File: config.mk
export PLATFORM = ihp-sg13g2
export DESIGN_NAME = ram_dp_param
export DESIGN_NICKNAME = d
export VERILOG_FILES = /design/src/rtl/ram_dp_param.sv
export SDC_FILE = /design/constraint.sdc
export NUM_CORES = 1
export LEC_CHECK = 0
export BUFFER_PORTS_ARGS = -buffer_cell sg13g2_buf_2
export CAP_MARGIN = 40
export CELL_PAD_IN_SITES_DETAIL_PLACEMENT = 1
export CELL_PAD_IN_SITES_GLOBAL_PLACEMENT = 1
export CORE_AREA = 17 17 325 328
export CTS_CLUSTER_DIAMETER = 150
export DETAILED_ROUTE_END_ITERATION = 8
export DIE_AREA = 0 0 342 345
export GPL_ROUTABILITY_DRIVEN = 0
export PLACE_DENSITY = 0.8
export SLEW_MARGIN = 0
export SYNTH_ARGS = -nofsm -noshare
export SYNTH_HDL_FRONTEND = slang
export SYNTH_SLANG_ARGS = --single-unit
File: constraint.sdc
create_clock -name clk -period 1.5 [get_ports clk]
set_clock_uncertainty 0.1 [all_clocks]
set_input_delay 0.15 -clock clk [delete_from_list [all_inputs] [get_ports clk]]
set_output_delay 0.15 -clock clk [all_outputs]
set_load 0.01 [all_outputs]
File: src/rtl/ram_dp_param.sv
// Simple dual-port RAM (one write port, one read port, one clock) with byte-lane writes,
// a configurable read latency, a selectable read-during-write result and a post-reset clear engine.
module ram_dp_param #(
    parameter int DATA_W   = 32,
    parameter int ADDR_W   = 4,
    parameter int RD_LAT   = 1,
    parameter int RDW_MODE = 0
) (
    input  logic                  clk,
    input  logic                  rst,
    input  logic                  wr_enb,
    input  logic [ADDR_W-1:0]     wr_addr,
    input  logic [DATA_W-1:0]     wr_data,
    input  logic [DATA_W/8-1:0]   wr_be,
    input  logic                  rd_enb,
    input  logic [ADDR_W-1:0]     rd_addr,
    output logic [DATA_W-1:0]     rd_data,
    output logic                  rd_valid,
    output logic                  init_busy,
    output logic                  acc_err,
    output logic                  dbg_state
);

    localparam int DEPTH = 2 ** ADDR_W;
    localparam int NB    = DATA_W / 8;

    if ((DATA_W % 8) != 0 || RD_LAT < 1 || RD_LAT > 3) begin : g_param_err
        $fatal(1, "ram_dp_param: DATA_W must be a multiple of 8 and RD_LAT must be 1..3");
    end

    typedef enum logic {CLEAR = 1'b0, READY = 1'b1} state_t;

    state_t              r_state;
    state_t              w_state_nxt;
    logic [ADDR_W-1:0]   r_clr_cnt;
    logic [ADDR_W-1:0]   w_clr_cnt_nxt;
    logic                w_busy;
    logic                w_wr_fire;
    logic                w_rd_fire;
    logic [DATA_W-1:0]   w_rd_word;
    logic [DATA_W-1:0]   r_mem [DEPTH];
    logic [RD_LAT-1:0]   r_vld;
    logic [DATA_W-1:0]   r_dat [RD_LAT];
    logic                r_acc_err;

    // Handshake: there is no backpressure. A request (wr_enb / rd_enb) is accepted on a
    // rising edge only while init_busy=0; each accepted read yields exactly one rd_valid
    // pulse RD_LAT cycles later, in request order. Requests while busy are dropped and flagged.
    assign w_busy    = (r_state == CLEAR);
    assign w_wr_fire = !w_busy && wr_enb;
    assign w_rd_fire = !w_busy && rd_enb;

    always_ff @(posedge clk or posedge rst) begin
        if (rst) begin
            r_state   <= CLEAR;
            r_clr_cnt <= '0;
        end else begin
            r_state   <= w_state_nxt;
            r_clr_cnt <= w_clr_cnt_nxt;
        end
    end

    always_comb begin
        w_state_nxt   = r_state;
        w_clr_cnt_nxt = r_clr_cnt;
        case (r_state)
            CLEAR: begin
                w_clr_cnt_nxt = r_clr_cnt + 1'b1;
                if (r_clr_cnt == ADDR_W'(DEPTH - 1)) begin
                    w_state_nxt = READY;
                end
            end
            READY:   w_state_nxt = READY;
            default: w_state_nxt = CLEAR;
        endcase
    end

    // Storage has no reset; the clear engine owns the write port while busy.
    always_ff @(posedge clk) begin
        if (w_busy) begin
            r_mem[r_clr_cnt] <= '0;
        end else if (w_wr_fire) begin
            for (int i = 0; i < NB; i++) begin
                if (wr_be[i]) begin
                    r_mem[wr_addr][8*i +: 8] <= wr_data[8*i +: 8];
                end
            end
        end
    end

    // Old-data mode falls out of reading the array before the write lands; new-data mode
    // forwards the enabled write lanes over the stored word.
    always_comb begin
        w_rd_word = r_mem[rd_addr];
        if (RDW_MODE != 0 && w_wr_fire && (wr_addr == rd_addr)) begin
            for (int i = 0; i < NB; i++) begin
                if (wr_be[i]) begin
                    w_rd_word[8*i +: 8] = wr_data[8*i +: 8];
                end
            end
        end
    end

    // Data stages only advance behind a valid bit, so the last stage holds between reads.
    always_ff @(posedge clk or posedge rst) begin
        if (rst) begin
            r_vld <= '0;
            for (int k = 0; k < RD_LAT; k++) begin
                r_dat[k] <= '0;
            end
        end else begin
            r_vld[0] <= w_rd_fire;
            if (w_rd_fire) begin
                r_dat[0] <= w_rd_word;
            end
            for (int k = 1; k < RD_LAT; k++) begin
                r_vld[k] <= r_vld[k-1];
                if (r_vld[k-1]) begin
                    r_dat[k] <= r_dat[k-1];
                end
            end
        end
    end

    always_ff @(posedge clk or posedge rst) begin
        if (rst) begin
            r_acc_err <= 1'b0;
        end else begin
            r_acc_err <= w_busy && (wr_enb || rd_enb);
        end
    end

    assign rd_data   = r_dat[RD_LAT-1];
    assign rd_valid  = r_vld[RD_LAT-1];
    assign init_busy = w_busy;
    assign acc_err   = r_acc_err;
    assign dbg_state = r_state;

endmodule
* Word-level counts from Yosys, hierarchy flattened
Memory sizes are Yosys's and may differ from the RTL's. A register that Yosys moved wholly into a read port is not among the register bits. Cells that the tools add are included.
Storage, ports and cells: bits in registers 7, RAM bits 512, bits of input ports 48, output and inout bits 36, logic and storage cells 35, memories kept 1
Memory list:
- r_mem | depth 16, bits a word 32, read ports 1, clocked after Yosys merged registers in 1, write ports 1, RTL line 41 | logic [DATA_W-1:0] r_mem [DEPTH];
Operators by class: add/sub/neg operators 1, eq/ne operators 1, muxes and demuxes 22, bitwise gates (word level) 1, reduce and logical (&&, ||, !) cells 5
Operators with widths (count):
- 32-bit two-way mux | 1
- 32-bit OR reduction | 1
- 1-bit two-way mux | 18
- 4-bit two-way mux | 2
- 4-bit by 1-bit adder with 4-bit output (second input constant) | 1
- 4-bit equality test (second input constant) | 1
- 1-bit logical AND | 3
- 1-bit case mux with 2 select lines | 1
- 1-bit logical OR | 1
- 1-bit NOT | 1

* Longest topological paths before layout
Gate-level depths: netlist of the first run.
depth in word-level cells 6, gate-level depth with buffers 10, depth with buffers taken out 6

* Worst setup path before layout of the first run
OpenSTA, ideal clock, no wires.
kind flip-flop to flip-flop, from reg r_state (netlist: dbg_state), to mem r_mem[3][23], library setup time 122 ps, arrival time 1136 ps, required time 1278 ps, path slack 142 ps, cell stages (with the launch flop) 10, buffers on the path 4, period minus slack after synthesis 1358 ps, path through dfrbpq_1 > buf_8 > inv_8 > nor3_2 > buf_8 > buf_16 > mux2_2 > nor2_2 > buf_8 > mux2_1
Between the ends: cells in the longest elaborated chain, start to end 6, elaborated cells on any way between the ends 18, those cells by class mux: 16; reduce/logical: 2
RTL lines:
- start: declaration | RTL line 33 | state_t r_state;
- start signal: assignment | RTL line 58 | r_state <= w_state_nxt;
- 1-bit logical AND | RTL line 50 | assign w_wr_fire = !w_busy && wr_enb;
- 1-bit two-way mux | RTL line 82 | end else if (w_wr_fire) begin
- 1-bit two-way mux | RTL line 80 | if (w_busy) begin
- 1-bit two-way mux (implied by the code) | RTL line 85 | r_mem[wr_addr][8*i +: 8] <= wr_data[8*i +: 8];
- 32-bit OR reduction (no line)
- 32-bit two-way mux (no line) / 4-bit two-way mux (equally long branches)
- end: declaration | RTL line 41
Parallel ways exist; a longest one is shown, timed or not.

* Worst setup path after layout of the first run
from reg r_state (netlist: dbg_state), to mem r_mem[2][31]
The elaborated chain is that of the path after synthesis.

==> results of run 1 <==
==> cell type report <==
type	count	area [um^2]	share of cell area [%]
tie	512	3720	6.26
multi-input combinational	1283	18300	30.9
inverter	15	102	0.171
timing repair buffer	438	5800	9.78
sequential	551	27000	45.5
clock inverter	1	5.44	0.00917
clock buffer	97	4400	7.41
==> routing by layer <==
| metal | share of wire [%] | up-vias |
|---|---|---|
| Metal1 | - | 8951 |
| Metal2 | 56 | 8686 |
| Metal3 | 41 | 316 |
| Metal4 | 2.1 | 0 |
| Metal5 | 0 | - |
==> synth_stat cells <==
cell      instances
inv_1            12
dfrbpq_1        551
and2_1           37
and4_1            2
nor4_2            1
nand2b_1        149
buf_1            10
nor2_2           61
mux2_1          546
buf_16            2
nor3_1            2
nor3_2            1
buf_4            59
nor2b_2          12
a21oi_1          39
a221oi_1         24
tiehi             1
mux4_1           42
xnor2_1           3
nand3_1          41
inv_8             1
xor2_1            1
o21ai_1         146
nand2_1          48
buf_8           120
mux2_2           16
or2_1             1
nand2b_2          4
inv_4             1
inv_2             1
nor4_1            2
a22oi_1          72
nor2_1           27
nor2b_1           6
buf_2            43
==> final timing paths <==
path | start | end | slack [ns] | depth (start not counted)
min in group asynchronous | rst | r_clr_cnt[0] | 0.16 | 2
hold reg to reg | rd_data[15] | rd_data[15] | 0.21 | 2
max in group asynchronous | rst | rd_data[31] | 0.71 | 4
hold / removal | rd_enb | acc_err | -0.005 | 3
setup reg to reg | dbg_state | r_mem[2][31] | 0.05 | 8
setup / recovery | dbg_state | r_mem[2][31] | 0.05 | 8
==> registers in the layout (all words and copies together) (netlist names) <==
name,flops
dbg_state,1
rd_valid,1
acc_err,1
rd_data,32
r_mem,512
r_clr_cnt,4
==> cells by family (layout without fill, tap and decap cells) <==
logic type / Yosys count / count (layout) / share of synthesized area (%)
AO/OA/AOI/OAI: 281 / 281 / 5.65
XOR/XNOR: 4 / 4 / 0.117
buffers and inverters: 249 / 551 / 8.74
flip-flops: 551 / 551 / 54.3
multiplexers: 604 / 604 / 23.8
other: 1 / 512 / 0.0146
AND/OR/NAND/NOR: 394 / 394 / 7.34
==> through the flow <==
stage / std cells / setup slack (ns) / hold WS (ns)
final: 2897 / 0.0495 / -0.00453
after global routing: 2897 / 0.00710 / 0.0136
after CTS: 2896 / 0.0181 / 0.00238
after detailed placement: 2792 / -0.225 / 0.206
after global placement: 2790 / -0.212 / 0.196
after floorplan: 2595 / 0.142 / 0.154
==> cells in the final DEF (no fill, tap or decap), types with 4 or more instances in the layout <==
master,n
dfrbpq_1,549
mux2_1,546
tiehi,512
nand2b_1,149
buf_2,147
o21ai_1,146
buf_1,138
buf_8,123
buf_16,101
a22oi_1,72
nor2_2,61
nand2_1,48
mux4_1,42
nand3_1,41
a21oi_1,39
and2_1,36
nor2_1,27
a221oi_1,24
buf_4,21
mux2_2,16
inv_1,13
nor2b_2,12
nor2b_1,6
dlygate4sd3_1,5
nand2b_2,4
==> repair_timing <==
item | in CTS | in global routing
setup endpoints to repair | 17 | 121
setup buffers | 2 | 0
hold buffers | 4 | 1
endpoints found under the hold margin | 5 | 1
gates resized for setup | 1 | 4
==> critical path, cell delays in order, from the launching register on <==
cell and delay, ns:
dfrbpq_2 0.22, inv_8 0.03, nor3_2 0.13, buf_8 0.13
buf_8 0.09, mux2_2 0.25, nor2_2 0.09, buf_8 0.11
mux2_1 0.18
==> power groups by stage <==
| stage | Combinational, W | Clock, W | Sequential (W) |
|---|---|---|---|
| after floorplan | 0.00174 | 0 | 0.0215 |
| final | 0.00247 | 0.0140 | 0.0214 |
| after global routing | 0.00268 | 0.0146 | 0.0215 |
| after detailed placement | 0.00238 | 0 | 0.0216 |
| after CTS | 0.00243 | 0.0141 | 0.0214 |
| after global placement | 0.00229 | 0 | 0.0215 |
==> impl_metrics.prom, run 1 <==
# TYPE chip_impl_metric gauge
chip_impl_metric{name="global_route_wire_length_before_repair",unit="mm"} 157
chip_impl_metric{name="metal2_usage",unit="%"} 30.3
chip_impl_metric{name="final_number_of_max_transition_violations",unit=""} 0
chip_impl_metric{name="drv_fanout",unit=""} 1
chip_impl_metric{name="critical_path_required",unit="ns"} 1.62
chip_impl_metric{name="metal3_usage",unit="%"} 17.5
chip_impl_metric{name="grt-ovfl-total",unit=""} 0
chip_impl_metric{name="drive_above_1_share",unit="%"} 17.0
chip_impl_metric{name="drt_first_iter_violations",unit=""} 937
chip_impl_metric{name="yosys_warnings",unit=""} 1
chip_impl_metric{name="cp.arrival",unit="ns"} 1.57
chip_impl_metric{name="grt_antenna_before_repair",unit=""} 0
chip_impl_metric{name="clk-insertion-delay-late",unit="ns"} 0.34
chip_impl_metric{name="finalHoldWorstSlack",unit="ns"} -0.00453
chip_impl_metric{name="syn-instance-count",unit=""} 2084
chip_impl_metric{name="initial_core_util",unit="%"} 52.7
chip_impl_metric{name="drt-metal2-wl",unit="mm"} 59.8
chip_impl_metric{name="static-leakage-power",unit="nW"} 2380
chip_impl_metric{name="number_of_global_route_vias_before_repair",unit=""} 19598
chip_impl_metric{name="metal3_wirelength",unit="mm"} 43.8
chip_impl_metric{name="achievable-frequency",unit="MHz"} 689
chip_impl_info{name="hp-class",value="input pin to register"} 1
chip_impl_info{name="rsz0062_at_grt",value="no"} 1
chip_impl_metric{name="cell_internal_pwr",unit="W"} 0.0317
chip_impl_metric{name="routed_via_density",unit=""} 6.20
chip_impl_metric{name="drt_drc_violations_left",unit=""} 0
chip_impl_metric{name="final_hold_viol_count",unit=""} 1
chip_impl_metric{name="clkSinkCount",unit=""} 551
chip_impl_metric{name="largest_net_degree_at_the_start_of_global_routing",unit=""} 17
chip_impl_metric{name="design.portCount",unit=""} 84
chip_impl_metric{name="die_width",unit="um"} 342
chip_impl_metric{name="max_cap_check_violation_count",unit=""} 0
chip_impl_metric{name="combinationalPowerShare",unit="%"} 6.5
chip_impl_metric{name="netSwitchingPower",unit="W"} 0.00619
chip_impl_metric{name="core",unit="um^2"} 94200
chip_impl_metric{name="seq_power_share",unit="%"} 56.5
chip_impl_metric{name="ys_types",unit=""} 35
chip_impl_metric{name="diodes_inserted",unit=""} 0
chip_impl_info{name="synthDominantAreaCellType",value="dfrbpq_1"} 1
chip_impl_metric{name="flow.area_growth_from_synthesis",unit="%"} 19.5
chip_impl_metric{name="tritoncts.num_buffers",unit=""} 86
chip_impl_metric{name="ctsHtreeMaxLevel",unit=""} 4
chip_impl_metric{name="average_cell_area_after_synthesis",unit="um^2"} 23.8
chip_impl_info{name="violations",value="negative hold slack, max-fanout violations"} 1
chip_impl_metric{name="stdcell_area",unit="um^2"} 59400
chip_impl_metric{name="floorplan.die_area",unit="um^2"} 118000
chip_impl_info{name="global_route.peak_usage_layer",value="Metal2"} 1
chip_impl_metric{name="rows",unit=""} 81
chip_impl_metric{name="tightestPinTransition",unit="ns"} 0.337
chip_impl_info{name="critical_path_class",value="register to register"} 1
chip_impl_metric{name="hpwlAfterDp",unit="mm"} 75.9
chip_impl_metric{name="clkSlewWorstSetupHoldPaths",unit="ns"} 0.03
chip_impl_metric{name="switching_share",unit="%"} 16.3
chip_impl_metric{name="pwr_density_cell",unit="nW/um^2"} 639
chip_impl_metric{name="layout_utilization",unit="%"} 63.0
chip_impl_metric{name="p_total",unit="W"} 0.0379
chip_impl_info{name="worst_setup_path_end_kind",value="register"} 1
chip_impl_metric{name="route.vias.total",unit=""} 17953
chip_impl_metric{name="synthDominantCellAreaShare",unit="%"} 54.3
chip_impl_metric{name="grt.total_usage",unit="%"} 11.7
chip_impl_info{name="synth.area.top_cells",value="dfrbpq_1 (54%), mux2_1 (20%), buf_8 (5.7%)"} 1
chip_impl_metric{name="grt.metal4_usage",unit="%"} 0.295
chip_impl_metric{name="synth.yosys.seq_area_share",unit="%"} 54.3
chip_impl_metric{name="final.fill_count",unit=""} 5297
chip_impl_metric{name="ant_nets",unit=""} 0
chip_impl_metric{name="power.ir.vdd_worst",unit="mV"} 11.9
chip_impl_info{name="cts_tree",value="done"} 1
chip_impl_metric{name="final_nets",unit=""} 2935
chip_impl_metric{name="share_clk_of_total_power",unit="%"} 37.0
chip_impl_metric{name="tap_cells",unit=""} 0
chip_impl_metric{name="finalSetupTns",unit="ns"} 0
chip_impl_info{name="outcome",value="finished with violations"} 1
chip_impl_metric{name="clk_path_buf_depth",unit=""} 3
chip_impl_metric{name="syn_area",unit="um^2"} 49700
chip_impl_metric{name="path_max_fanout",unit=""} 8
chip_impl_metric{name="metal4_wirelength",unit="mm"} 2.23
chip_impl_metric{name="post_placement_cell_area",unit="um^2"} 54800
chip_impl_metric{name="final_min_period_over_clock_period",unit="%"} 96.7
chip_impl_metric{name="slew-limit-headroom",unit="%"} 86.6
chip_impl_info{name="cp-start-kind",value="register"} 1
chip_impl_metric{name="synth_seq_cells",unit=""} 551
chip_impl_metric{name="setup_violations",unit=""} 0
chip_impl_metric{name="chipHeight",unit="um"} 345
chip_impl_metric{name="route.final.wire_length",unit="mm"} 106
chip_impl_info{name="cts_root_cell",value="buf_16"} 1
chip_impl_metric{name="finalWorstPathRequiredPeriod",unit="ns"} 1.45
chip_impl_metric{name="place.port_buffers",unit=""} 83
chip_impl_metric{name="routedWlPerCell",unit="um"} 36.6
chip_impl_metric{name="firstDrtPassIters",unit=""} 5
No activity file was read; power rests on OpenSTA's default activity.
==> run 2, diff against run 1 <==
--- a/config.mk
+++ b/config.mk
@@ -9,10 +9,10 @@
 export CAP_MARGIN = 40
 export CELL_PAD_IN_SITES_DETAIL_PLACEMENT = 1
 export CELL_PAD_IN_SITES_GLOBAL_PLACEMENT = 1
-export CORE_AREA = 17 17 325 328
+export CORE_AREA = 17 17 451 238
 export CTS_CLUSTER_DIAMETER = 150
 export DETAILED_ROUTE_END_ITERATION = 8
-export DIE_AREA = 0 0 342 345
+export DIE_AREA = 0 0 468 255
 export GPL_ROUTABILITY_DRIVEN = 0
 export PLACE_DENSITY = 0.8
 export SLEW_MARGIN = 0
==> impl_metrics.prom, run 2 (synthesis results as in run 1) <==
# TYPE chip_impl_metric gauge
chip_impl_info{name="outcome",value="finished with violations"} 1
chip_impl_info{name="violations",value="max-fanout violations"} 1
chip_impl_metric{name="final_number_of_max_transition_violations",unit=""} 0
chip_impl_metric{name="power.ir.vdd_worst",unit="mV"} 11.8
chip_impl_metric{name="worstHoldPathCells",unit=""} 3
chip_impl_metric{name="drive_above_1_share",unit="%"} 16.6
chip_impl_info{name="timing.critical_path.mode_cell",value="buf_8"} 1
chip_impl_metric{name="flow.area_growth_from_synthesis",unit="%"} 18.7
chip_impl_metric{name="finalHoldWorstSlack",unit="ns"} 0.0733
chip_impl_metric{name="r2r.worst_path.cells",unit=""} 8
chip_impl_metric{name="regToRegSetupSlack",unit="ns"} 0.02
chip_impl_metric{name="p_total",unit="W"} 0.0379
chip_impl_metric{name="switching_share",unit="%"} 16.4
chip_impl_metric{name="number_of_global_route_vias_before_repair",unit=""} 19351
chip_impl_metric{name="tightestPinTransition",unit="ns"} 0.285
chip_impl_info{name="critical_path_class",value="register to register"} 1
chip_impl_metric{name="final_hold_viol_count",unit=""} 0
chip_impl_info{name="top_register",value="r_mem"} 1
chip_impl_metric{name="place.detailed.instances",unit=""} 2771
chip_impl_metric{name="hpwlAfterDp",unit="mm"} 73.0
chip_impl_metric{name="grt_antenna_before_repair",unit=""} 0
chip_impl_metric{name="largest_reg_flops",unit=""} 512
chip_impl_metric{name="critPathMaxStageDelay",unit="ns"} 0.25
chip_impl_metric{name="clk-insertion-delay-late",unit="ns"} 0.33
chip_impl_info{name="hp-class",value="input pin to register"} 1
chip_impl_metric{name="rows",unit=""} 57
chip_impl_info{name="crit_slowest_cell",value="mux2_2"} 1
chip_impl_metric{name="cell_internal_pwr",unit="W"} 0.0317
chip_impl_metric{name="route.vias.total",unit=""} 17510
chip_impl_metric{name="cp.arrival",unit="ns"} 1.59
chip_impl_metric{name="largest_net_degree_at_the_start_of_global_routing",unit=""} 17
chip_impl_info{name="timing.hold.worst.start",value="wr_data[15]"} 1
chip_impl_metric{name="die_width",unit="um"} 468
chip_impl_metric{name="grt.total_usage",unit="%"} 11.2
chip_impl_info{name="reg2reg_to",value="r_mem[6][10]"} 1
chip_impl_metric{name="diodes_inserted",unit=""} 0
chip_impl_metric{name="routed_via_density",unit=""} 6.07
chip_impl_metric{name="seq_power_share",unit="%"} 56.5
chip_impl_metric{name="firstDrtPassIters",unit=""} 4
chip_impl_metric{name="max_cap_check_violation_count",unit=""} 0
chip_impl_metric{name="drt_drc_violations_left",unit=""} 0
chip_impl_metric{name="design.portCount",unit=""} 84
chip_impl_metric{name="achievable-frequency",unit="MHz"} 677
chip_impl_info{name="crit_path_cell_trace",value="inv_8 > nor3_2 > buf_8 > buf_4 > mux2_2 > nor2_2 > buf_8 > mux2_1"} 1
chip_impl_info{name="r2r-start",value="dbg_state"} 1
chip_impl_info{name="cts_tree",value="done"} 1
chip_impl_metric{name="critical_path_required",unit="ns"} 1.61
chip_impl_metric{name="final_nets",unit=""} 2924
chip_impl_metric{name="combinationalPowerShare",unit="%"} 6.3
chip_impl_metric{name="share_clk_of_total_power",unit="%"} 37.1
chip_impl_metric{name="final_min_period_over_clock_period",unit="%"} 98.5
chip_impl_metric{name="slew-limit-headroom",unit="%"} 88.6
chip_impl_info{name="rsz0062_at_grt",value="yes"} 1
chip_impl_metric{name="ctsHtreeMaxLevel",unit=""} 4
chip_impl_metric{name="drt_first_iter_violations",unit=""} 869
chip_impl_metric{name="chipHeight",unit="um"} 255
chip_impl_metric{name="setup_violations",unit=""} 0
chip_impl_metric{name="tap_cells",unit=""} 0
chip_impl_metric{name="drv_fanout",unit=""} 1
chip_impl_info{name="hold_path_end",value="r_mem[15][15]"} 1
chip_impl_info{name="final_common_cell",value="dfrbpq_1"} 1
chip_impl_metric{name="place.port_buffers",unit=""} 83
chip_impl_metric{name="floorplan.die_area",unit="um^2"} 119000
chip_impl_metric{name="initial_core_util",unit="%"} 53.2
chip_impl_metric{name="grt-ovfl-total",unit=""} 0
chip_impl_metric{name="place_worst_setup_slack",unit="ns"} -0.0301
chip_impl_metric{name="finalWorstSetupSlack",unit="ns"} 0.0222
chip_impl_info{name="worst_setup_path_end_kind",value="register"} 1
chip_impl_info{name="cp-start-kind",value="register"} 1
chip_impl_metric{name="finalWorstPathRequiredPeriod",unit="ns"} 1.48
chip_impl_metric{name="route.final.wire_length",unit="mm"} 104
chip_impl_info{name="cts_root_cell",value="buf_16"} 1
chip_impl_metric{name="final.fill_count",unit=""} 5226
chip_impl_metric{name="core",unit="um^2"} 93400
chip_impl_metric{name="clkSlewWorstSetupHoldPaths",unit="ns"} 0.03
chip_impl_metric{name="clk_path_buf_depth",unit=""} 3
chip_impl_metric{name="netSwitchingPower",unit="W"} 0.00623
chip_impl_metric{name="pwr_density_cell",unit="nW/um^2"} 642
chip_impl_info{name="layout_common_cells",value="dfrbpq_1 (550), mux2_1 (546), tiehi (512), buf_2 (152), nand2b_1 (149)"} 1
chip_impl_metric{name="clkSinkCount",unit=""} 551
chip_impl_metric{name="routedWlPerCell",unit="um"} 36.1
chip_impl_metric{name="global_route_wire_length_before_repair",unit="mm"} 155
chip_impl_metric{name="layoutNonFillerInstCount",unit=""} 2886
chip_impl_metric{name="static-leakage-power",unit="nW"} 2340
chip_impl_metric{name="tritoncts.num_buffers",unit=""} 86
chip_impl_metric{name="ant_nets",unit=""} 0
chip_impl_metric{name="layout_utilization",unit="%"} 63.2
chip_impl_metric{name="path_max_fanout",unit=""} 8
[run 2: per-stage QoR]
stage	cell area [um^2]	TNS, ns
5_1_grt	59000	-1.33
4_1_cts	58900	0
3_3_place_gp	54300	0
3_5_place_dp	54300	-0.615
2_1_floorplan	53400	0
6_report	59000	0
[run 2: how the worst max path moves through the flow]
stage	startpoint	to	slack [ns]
after floorplan	dbg_state	r_mem[3][23]	0.14
after global placement	rd_addr[0]	rd_data[13]	0.02
after detailed placement	dbg_state	r_mem[1][2]	-0.03
after CTS	dbg_state	r_mem[0][31]	0.0005
after global routing	dbg_state	r_mem[6][15]	-0.04
final	dbg_state	r_mem[6][10]	0.02
[run 2: metal layers]
metal,routed length (um),up-vias,global-route usage (%)
Metal3,46300,235,18.2
Metal2,56100,8369,27.5
Metal1,-,8906,-
Metal5,0,-,0
Metal4,1810,0,0.180
[run 2: worst max-delay path: cells and delay by family (launching register included)]
kind	cells	cell delay, ns
muxes	2	0.42
buffers and inverters	4	0.39
and+or+nand+nor	2	0.24
DFF	1	0.21
[run 2: area by class of cell]
class,instances,area [um^2],area share (%)
clock buffers,97,4400,7.46
clock inverters,1,5.44,0.00923
inverters,15,102,0.172
multi-input cells,1283,18400,31.1
flip-flops and latches,551,27000,45.8
tie cells,512,3720,6.30
repair buffers,427,5430,9.20
[run 2: power groups by stage]
stage               combinational (W)  sequential [W]  clock, W
floorplan                     0.00174          0.0215         0
global placement              0.00222          0.0215         0
detailed placement            0.00229          0.0216         0
CTS                           0.00235          0.0214    0.0141
global route                  0.00261          0.0215    0.0146
finish                        0.00240          0.0214    0.0141
[run 2: what timing repair did]
action	in CTS	in global routing
pin swaps	0	6
hold endpoints to repair	12	1
hold buffers	12	1
setup endpoints to repair	117	290
setup buffers	0	4
resized for setup	2	22
==> run 3, diff against run 2 <==
--- a/config.mk
+++ b/config.mk
@@ -5,16 +5,17 @@
 export SDC_FILE = /design/constraint.sdc
 export NUM_CORES = 1
 export LEC_CHECK = 0
+export ABC_AREA = 1
 export BUFFER_PORTS_ARGS = -buffer_cell sg13g2_buf_2
 export CAP_MARGIN = 40
 export CELL_PAD_IN_SITES_DETAIL_PLACEMENT = 1
 export CELL_PAD_IN_SITES_GLOBAL_PLACEMENT = 1
-export CORE_AREA = 17 17 451 238
+export CORE_AREA = 20 20 502 265
 export CTS_CLUSTER_DIAMETER = 150
 export DETAILED_ROUTE_END_ITERATION = 8
-export DIE_AREA = 0 0 468 255
+export DIE_AREA = 0 0 522 285
 export GPL_ROUTABILITY_DRIVEN = 0
-export PLACE_DENSITY = 0.8
+export PLACE_DENSITY = 0.81
 export SLEW_MARGIN = 0
 export SYNTH_ARGS = -nofsm -noshare
 export SYNTH_HDL_FRONTEND = slang
==> impl_metrics.prom, run 3 <==
# TYPE chip_impl_metric gauge
chip_impl_metric{name="static-leakage-power",unit="nW"} 2740
chip_impl_metric{name="yosys_warnings",unit=""} 1
chip_impl_metric{name="place.port_buffers",unit=""} 83
chip_impl_metric{name="synth.mux.area_fraction",unit="%"} 0
chip_impl_metric{name="final_number_of_max_transition_violations",unit=""} 0
chip_impl_metric{name="synthDominantCellAreaShare",unit="%"} 45.8
chip_impl_metric{name="ant_nets",unit=""} 0
chip_impl_metric{name="pwr_density_cell",unit="nW/um^2"} 562
chip_impl_metric{name="netSwitchingPower",unit="W"} 0.00863
chip_impl_metric{name="p_total",unit="W"} 0.0418
chip_impl_info{name="violations",value="max-fanout violations, negative setup slack"} 1
chip_impl_metric{name="routed_via_density",unit=""} 6.10
chip_impl_metric{name="max_cap_check_violation_count",unit=""} 0
chip_impl_info{name="cts_tree",value="done"} 1
chip_impl_metric{name="synth_seq_cells",unit=""} 551
chip_impl_metric{name="ctsHtreeMaxLevel",unit=""} 4
chip_impl_info{name="rsz0062_at_grt",value="yes"} 1
chip_impl_metric{name="syn-instance-count",unit=""} 3755
chip_impl_metric{name="chipHeight",unit="um"} 285
chip_impl_metric{name="clkSlewWorstSetupHoldPaths",unit="ns"} 0.03
chip_impl_metric{name="finalWorstSetupSlack",unit="ns"} -0.312
chip_impl_metric{name="switching_share",unit="%"} 20.7
chip_impl_metric{name="firstDrtPassIters",unit=""} 5
chip_impl_metric{name="worstHoldPathCells",unit=""} 5
chip_impl_metric{name="share_clk_of_total_power",unit="%"} 34.9
chip_impl_metric{name="synth.yosys.seq_area_share",unit="%"} 45.8
chip_impl_metric{name="layout_utilization",unit="%"} 63.8
chip_impl_metric{name="drv_fanout",unit=""} 1
chip_impl_metric{name="clk_path_buf_depth",unit=""} 3
chip_impl_metric{name="grt_antenna_before_repair",unit=""} 1
chip_impl_metric{name="final_nets",unit=""} 4892
chip_impl_metric{name="cell_internal_pwr",unit="W"} 0.0331
chip_impl_metric{name="drt-metal2-wl",unit="mm"} 82.7
chip_impl_metric{name="hpwlAfterDp",unit="mm"} 124
chip_impl_metric{name="tightestPinTransition",unit="ns"} 0.329
chip_impl_info{name="final_common_cell",value="nand2_2"} 1
chip_impl_metric{name="cp.arrival",unit="ns"} 1.92
chip_impl_metric{name="largest_reg_flops",unit=""} 512
chip_impl_metric{name="r2r.worst_path.cells",unit=""} 14
chip_impl_metric{name="rows",unit=""} 64
chip_impl_info{name="outcome",value="finished with violations"} 1
chip_impl_info{name="synthDominantAreaCellType",value="dfrbpq_1"} 1
chip_impl_info{name="cp-start-kind",value="register"} 1
chip_impl_info{name="layout_common_cells",value="nand2_2 (922), nand3_1 (831), dfrbpq_1 (550), tiehi (512), nand2_1 (325)"} 1
chip_impl_metric{name="grt-ovfl-total",unit=""} 0
chip_impl_info{name="synth.top_cells.by_count",value="nand2_2 (839), nand3_1 (831), dfrbpq_1 (551)"} 1
chip_impl_metric{name="finalWorstPathRequiredPeriod",unit="ns"} 1.81
chip_impl_metric{name="setup_violations",unit=""} 522
chip_impl_metric{name="drt_first_iter_violations",unit=""} 1870
chip_impl_metric{name="metal4_wirelength",unit="mm"} 7.43
chip_impl_metric{name="diodes_inserted",unit=""} 0
chip_impl_metric{name="number_of_global_route_vias_before_repair",unit=""} 30947
chip_impl_metric{name="critical_path_required",unit="ns"} 1.61
chip_impl_metric{name="design.portCount",unit=""} 84
chip_impl_metric{name="routedWlPerCell",unit="um"} 37.1
chip_impl_metric{name="path_max_fanout",unit=""} 7
chip_impl_metric{name="ys_types",unit=""} 23
chip_impl_metric{name="route.final.wire_length",unit="mm"} 180
chip_impl_metric{name="combinationalPowerShare",unit="%"} 11.9
chip_impl_metric{name="floorplan.die_area",unit="um^2"} 149000
chip_impl_metric{name="syn_area",unit="um^2"} 59000
chip_impl_metric{name="slew-limit-headroom",unit="%"} 86.9
chip_impl_info{name="synth_comb_area_leader",value="simple AND/OR/NAND/NOR gates"} 1
chip_impl_metric{name="final_hold_viol_count",unit=""} 0
chip_impl_metric{name="largest_net_degree_at_the_start_of_global_routing",unit=""} 17
chip_impl_metric{name="achievable-frequency",unit="MHz"} 552
chip_impl_metric{name="average_cell_area_after_synthesis",unit="um^2"} 15.7
chip_impl_metric{name="synth-compound-area-share",unit="%"} 5.51
chip_impl_metric{name="clk-insertion-delay-late",unit="ns"} 0.35
chip_impl_metric{name="tap_cells",unit=""} 0
chip_impl_metric{name="metal3_wirelength",unit="mm"} 89.3
chip_impl_metric{name="tritoncts.num_buffers",unit=""} 86
chip_impl_metric{name="synth_xor_xnor_area_share",unit="%"} 0.0739
chip_impl_metric{name="power.ir.vdd_worst",unit="mV"} 20.6
chip_impl_info{name="synth.area.top_cells",value="dfrbpq_1 (46%), nand2_2 (15%), nand3_1 (13%)"} 1
chip_impl_info{name="synth-main-ff-cell",value="dfrbpq_1"} 1
chip_impl_metric{name="core",unit="um^2"} 116000
chip_impl_info{name="worst_setup_path_end_kind",value="register"} 1
chip_impl_metric{name="flow.area_growth_from_synthesis",unit="%"} 26.1
chip_impl_metric{name="die_width",unit="um"} 522
chip_impl_metric{name="seq_power_share",unit="%"} 53.2
chip_impl_metric{name="route.vias.total",unit=""} 29632
chip_impl_info{name="hp-class",value="input pin to register"} 1
chip_impl_info{name="top_register",value="r_mem"} 1
chip_impl_metric{name="synth-simple-area-share",unit="%"} 36.5
chip_impl_metric{name="initial_core_util",unit="%"} 50.6
chip_impl_metric{name="drt_drc_violations_left",unit=""} 0
chip_impl_metric{name="final_min_period_over_clock_period",unit="%"} 121
chip_impl_info{name="cts_root_cell",value="buf_16"} 1
chip_impl_metric{name="clkSinkCount",unit=""} 551
chip_impl_metric{name="grt.total_usage",unit="%"} 14.8
chip_impl_info{name="critical_path_class",value="register to register"} 1
chip_impl_metric{name="drive_above_1_share",unit="%"} 34.3
chip_impl_info{name="synth.most_common_cell",value="nand2_2"} 1
chip_impl_metric{name="global_route_wire_length_before_repair",unit="mm"} 252
==> run 3: changes by cell type after synthesis, moves of 44 or more <==
cell     before  now
inv_1        12  162
a21oi_1      39  154
nand2_2       0  839
buf_16        2   48
a22oi_1      72    1
o21ai_1     146  190
mux2_1      546    0
buf_1        10  103
buf_8       120   47
nand2_1      48  408
nand3_1      41  831
buf_2        43  122
==> run 3: cell families after synthesis <==
| family | after synthesis |
|---|---|
| buf+inv | 558 |
| other cells | 1 |
| flops | 551 |
| simple gates | 2288 |
| compound gates | 354 |
| xor+xnor | 3 |
==> run 3: critical path, stage by stage, from the launching register on <==
cell      delay (ns)
dfrbpq_2        0.19
nand2_2         0.05
a21oi_2         0.04
nor2_2          0.17
buf_2           0.14
nand2_2         0.05
nand2_2         0.07
buf_2           0.09
nand2_2         0.06
buf_8           0.10
nor2_2          0.12
buf_8           0.14
buf_1           0.10
nand3_1         0.10
nand2_1         0.13
==> run 3: area by class of cell <==
type                    instances  area, um^2
fillers                      7488       42100
flip-flops and latches        551       27000
multi-input cells            2645       25200
repair buffers                885       13200
clock buffers                  97        4400
tie cells                     512        3720
inverters                     163         889
clock inverters                 1        5.44
==> run 3: stage by stage <==
stage | setup WS [ns] | instance area [um^2] | setup TNS (ns) | hold WS, ns | instances
3_5_place_dp | -0.436 | 67500 | -112.52 | 0.177 | 4696
5_1_grt | -0.408 | 74300 | -134.46 | 0.0189 | 4854
2_1_floorplan | 0.0724 | 62700 | 0 | 0.158 | 4266
3_3_place_gp | -0.322 | 67500 | -72.43 | 0.174 | 4689
4_1_cts | -0.180 | 73400 | -47.83 | 0.00221 | 4832
6_report | -0.312 | 74300 | -95.25 | 0.0674 | 4854
==> run 3: final timing paths <==
path	startpoint	endpoint	slack [ns]
worst max-delay path	dbg_state	r_mem[3][2]	-0.31
worst min-delay path	wr_data[30]	r_mem[6][30]	0.07
worst max register to register	dbg_state	r_mem[3][2]	-0.31
worst min register to register	r_mem[15][22]	r_mem[15][22]	0.18
max in group asynchronous	rst	rd_data[30]	0.45
min in group asynchronous	rst	rd_data[29]	0.42
==> run 3: timing repair <==
item,CTS,global route
setup buffers,37,24
pin swaps,134,65
hold buffers,4,0
setup endpoints to repair,527,533
resized for setup,127,115
cloned,0,0
endpoints found under the hold margin,5,0
==> run 3: power groups by stage <==
stage | registers [W] | clock network [W] | logic (W)
after floorplan | 0.0221 | 0 | 0.00265
after global placement | 0.0223 | 0 | 0.00418
after detailed placement | 0.0223 | 0 | 0.00434
after CTS | 0.0222 | 0.0144 | 0.00462
after global routing | 0.0223 | 0.0150 | 0.00529
final | 0.0222 | 0.0146 | 0.00496
==> run 3: layer usage <==
metal	up-vias	part of all wire (%)	global-route usage, %
Metal1	14259	-	-
Metal2	14277	46	31.4
Metal3	1066	50	27.7
Metal4	30	4.1	0.386
Metal5	-	0.27	0.0791
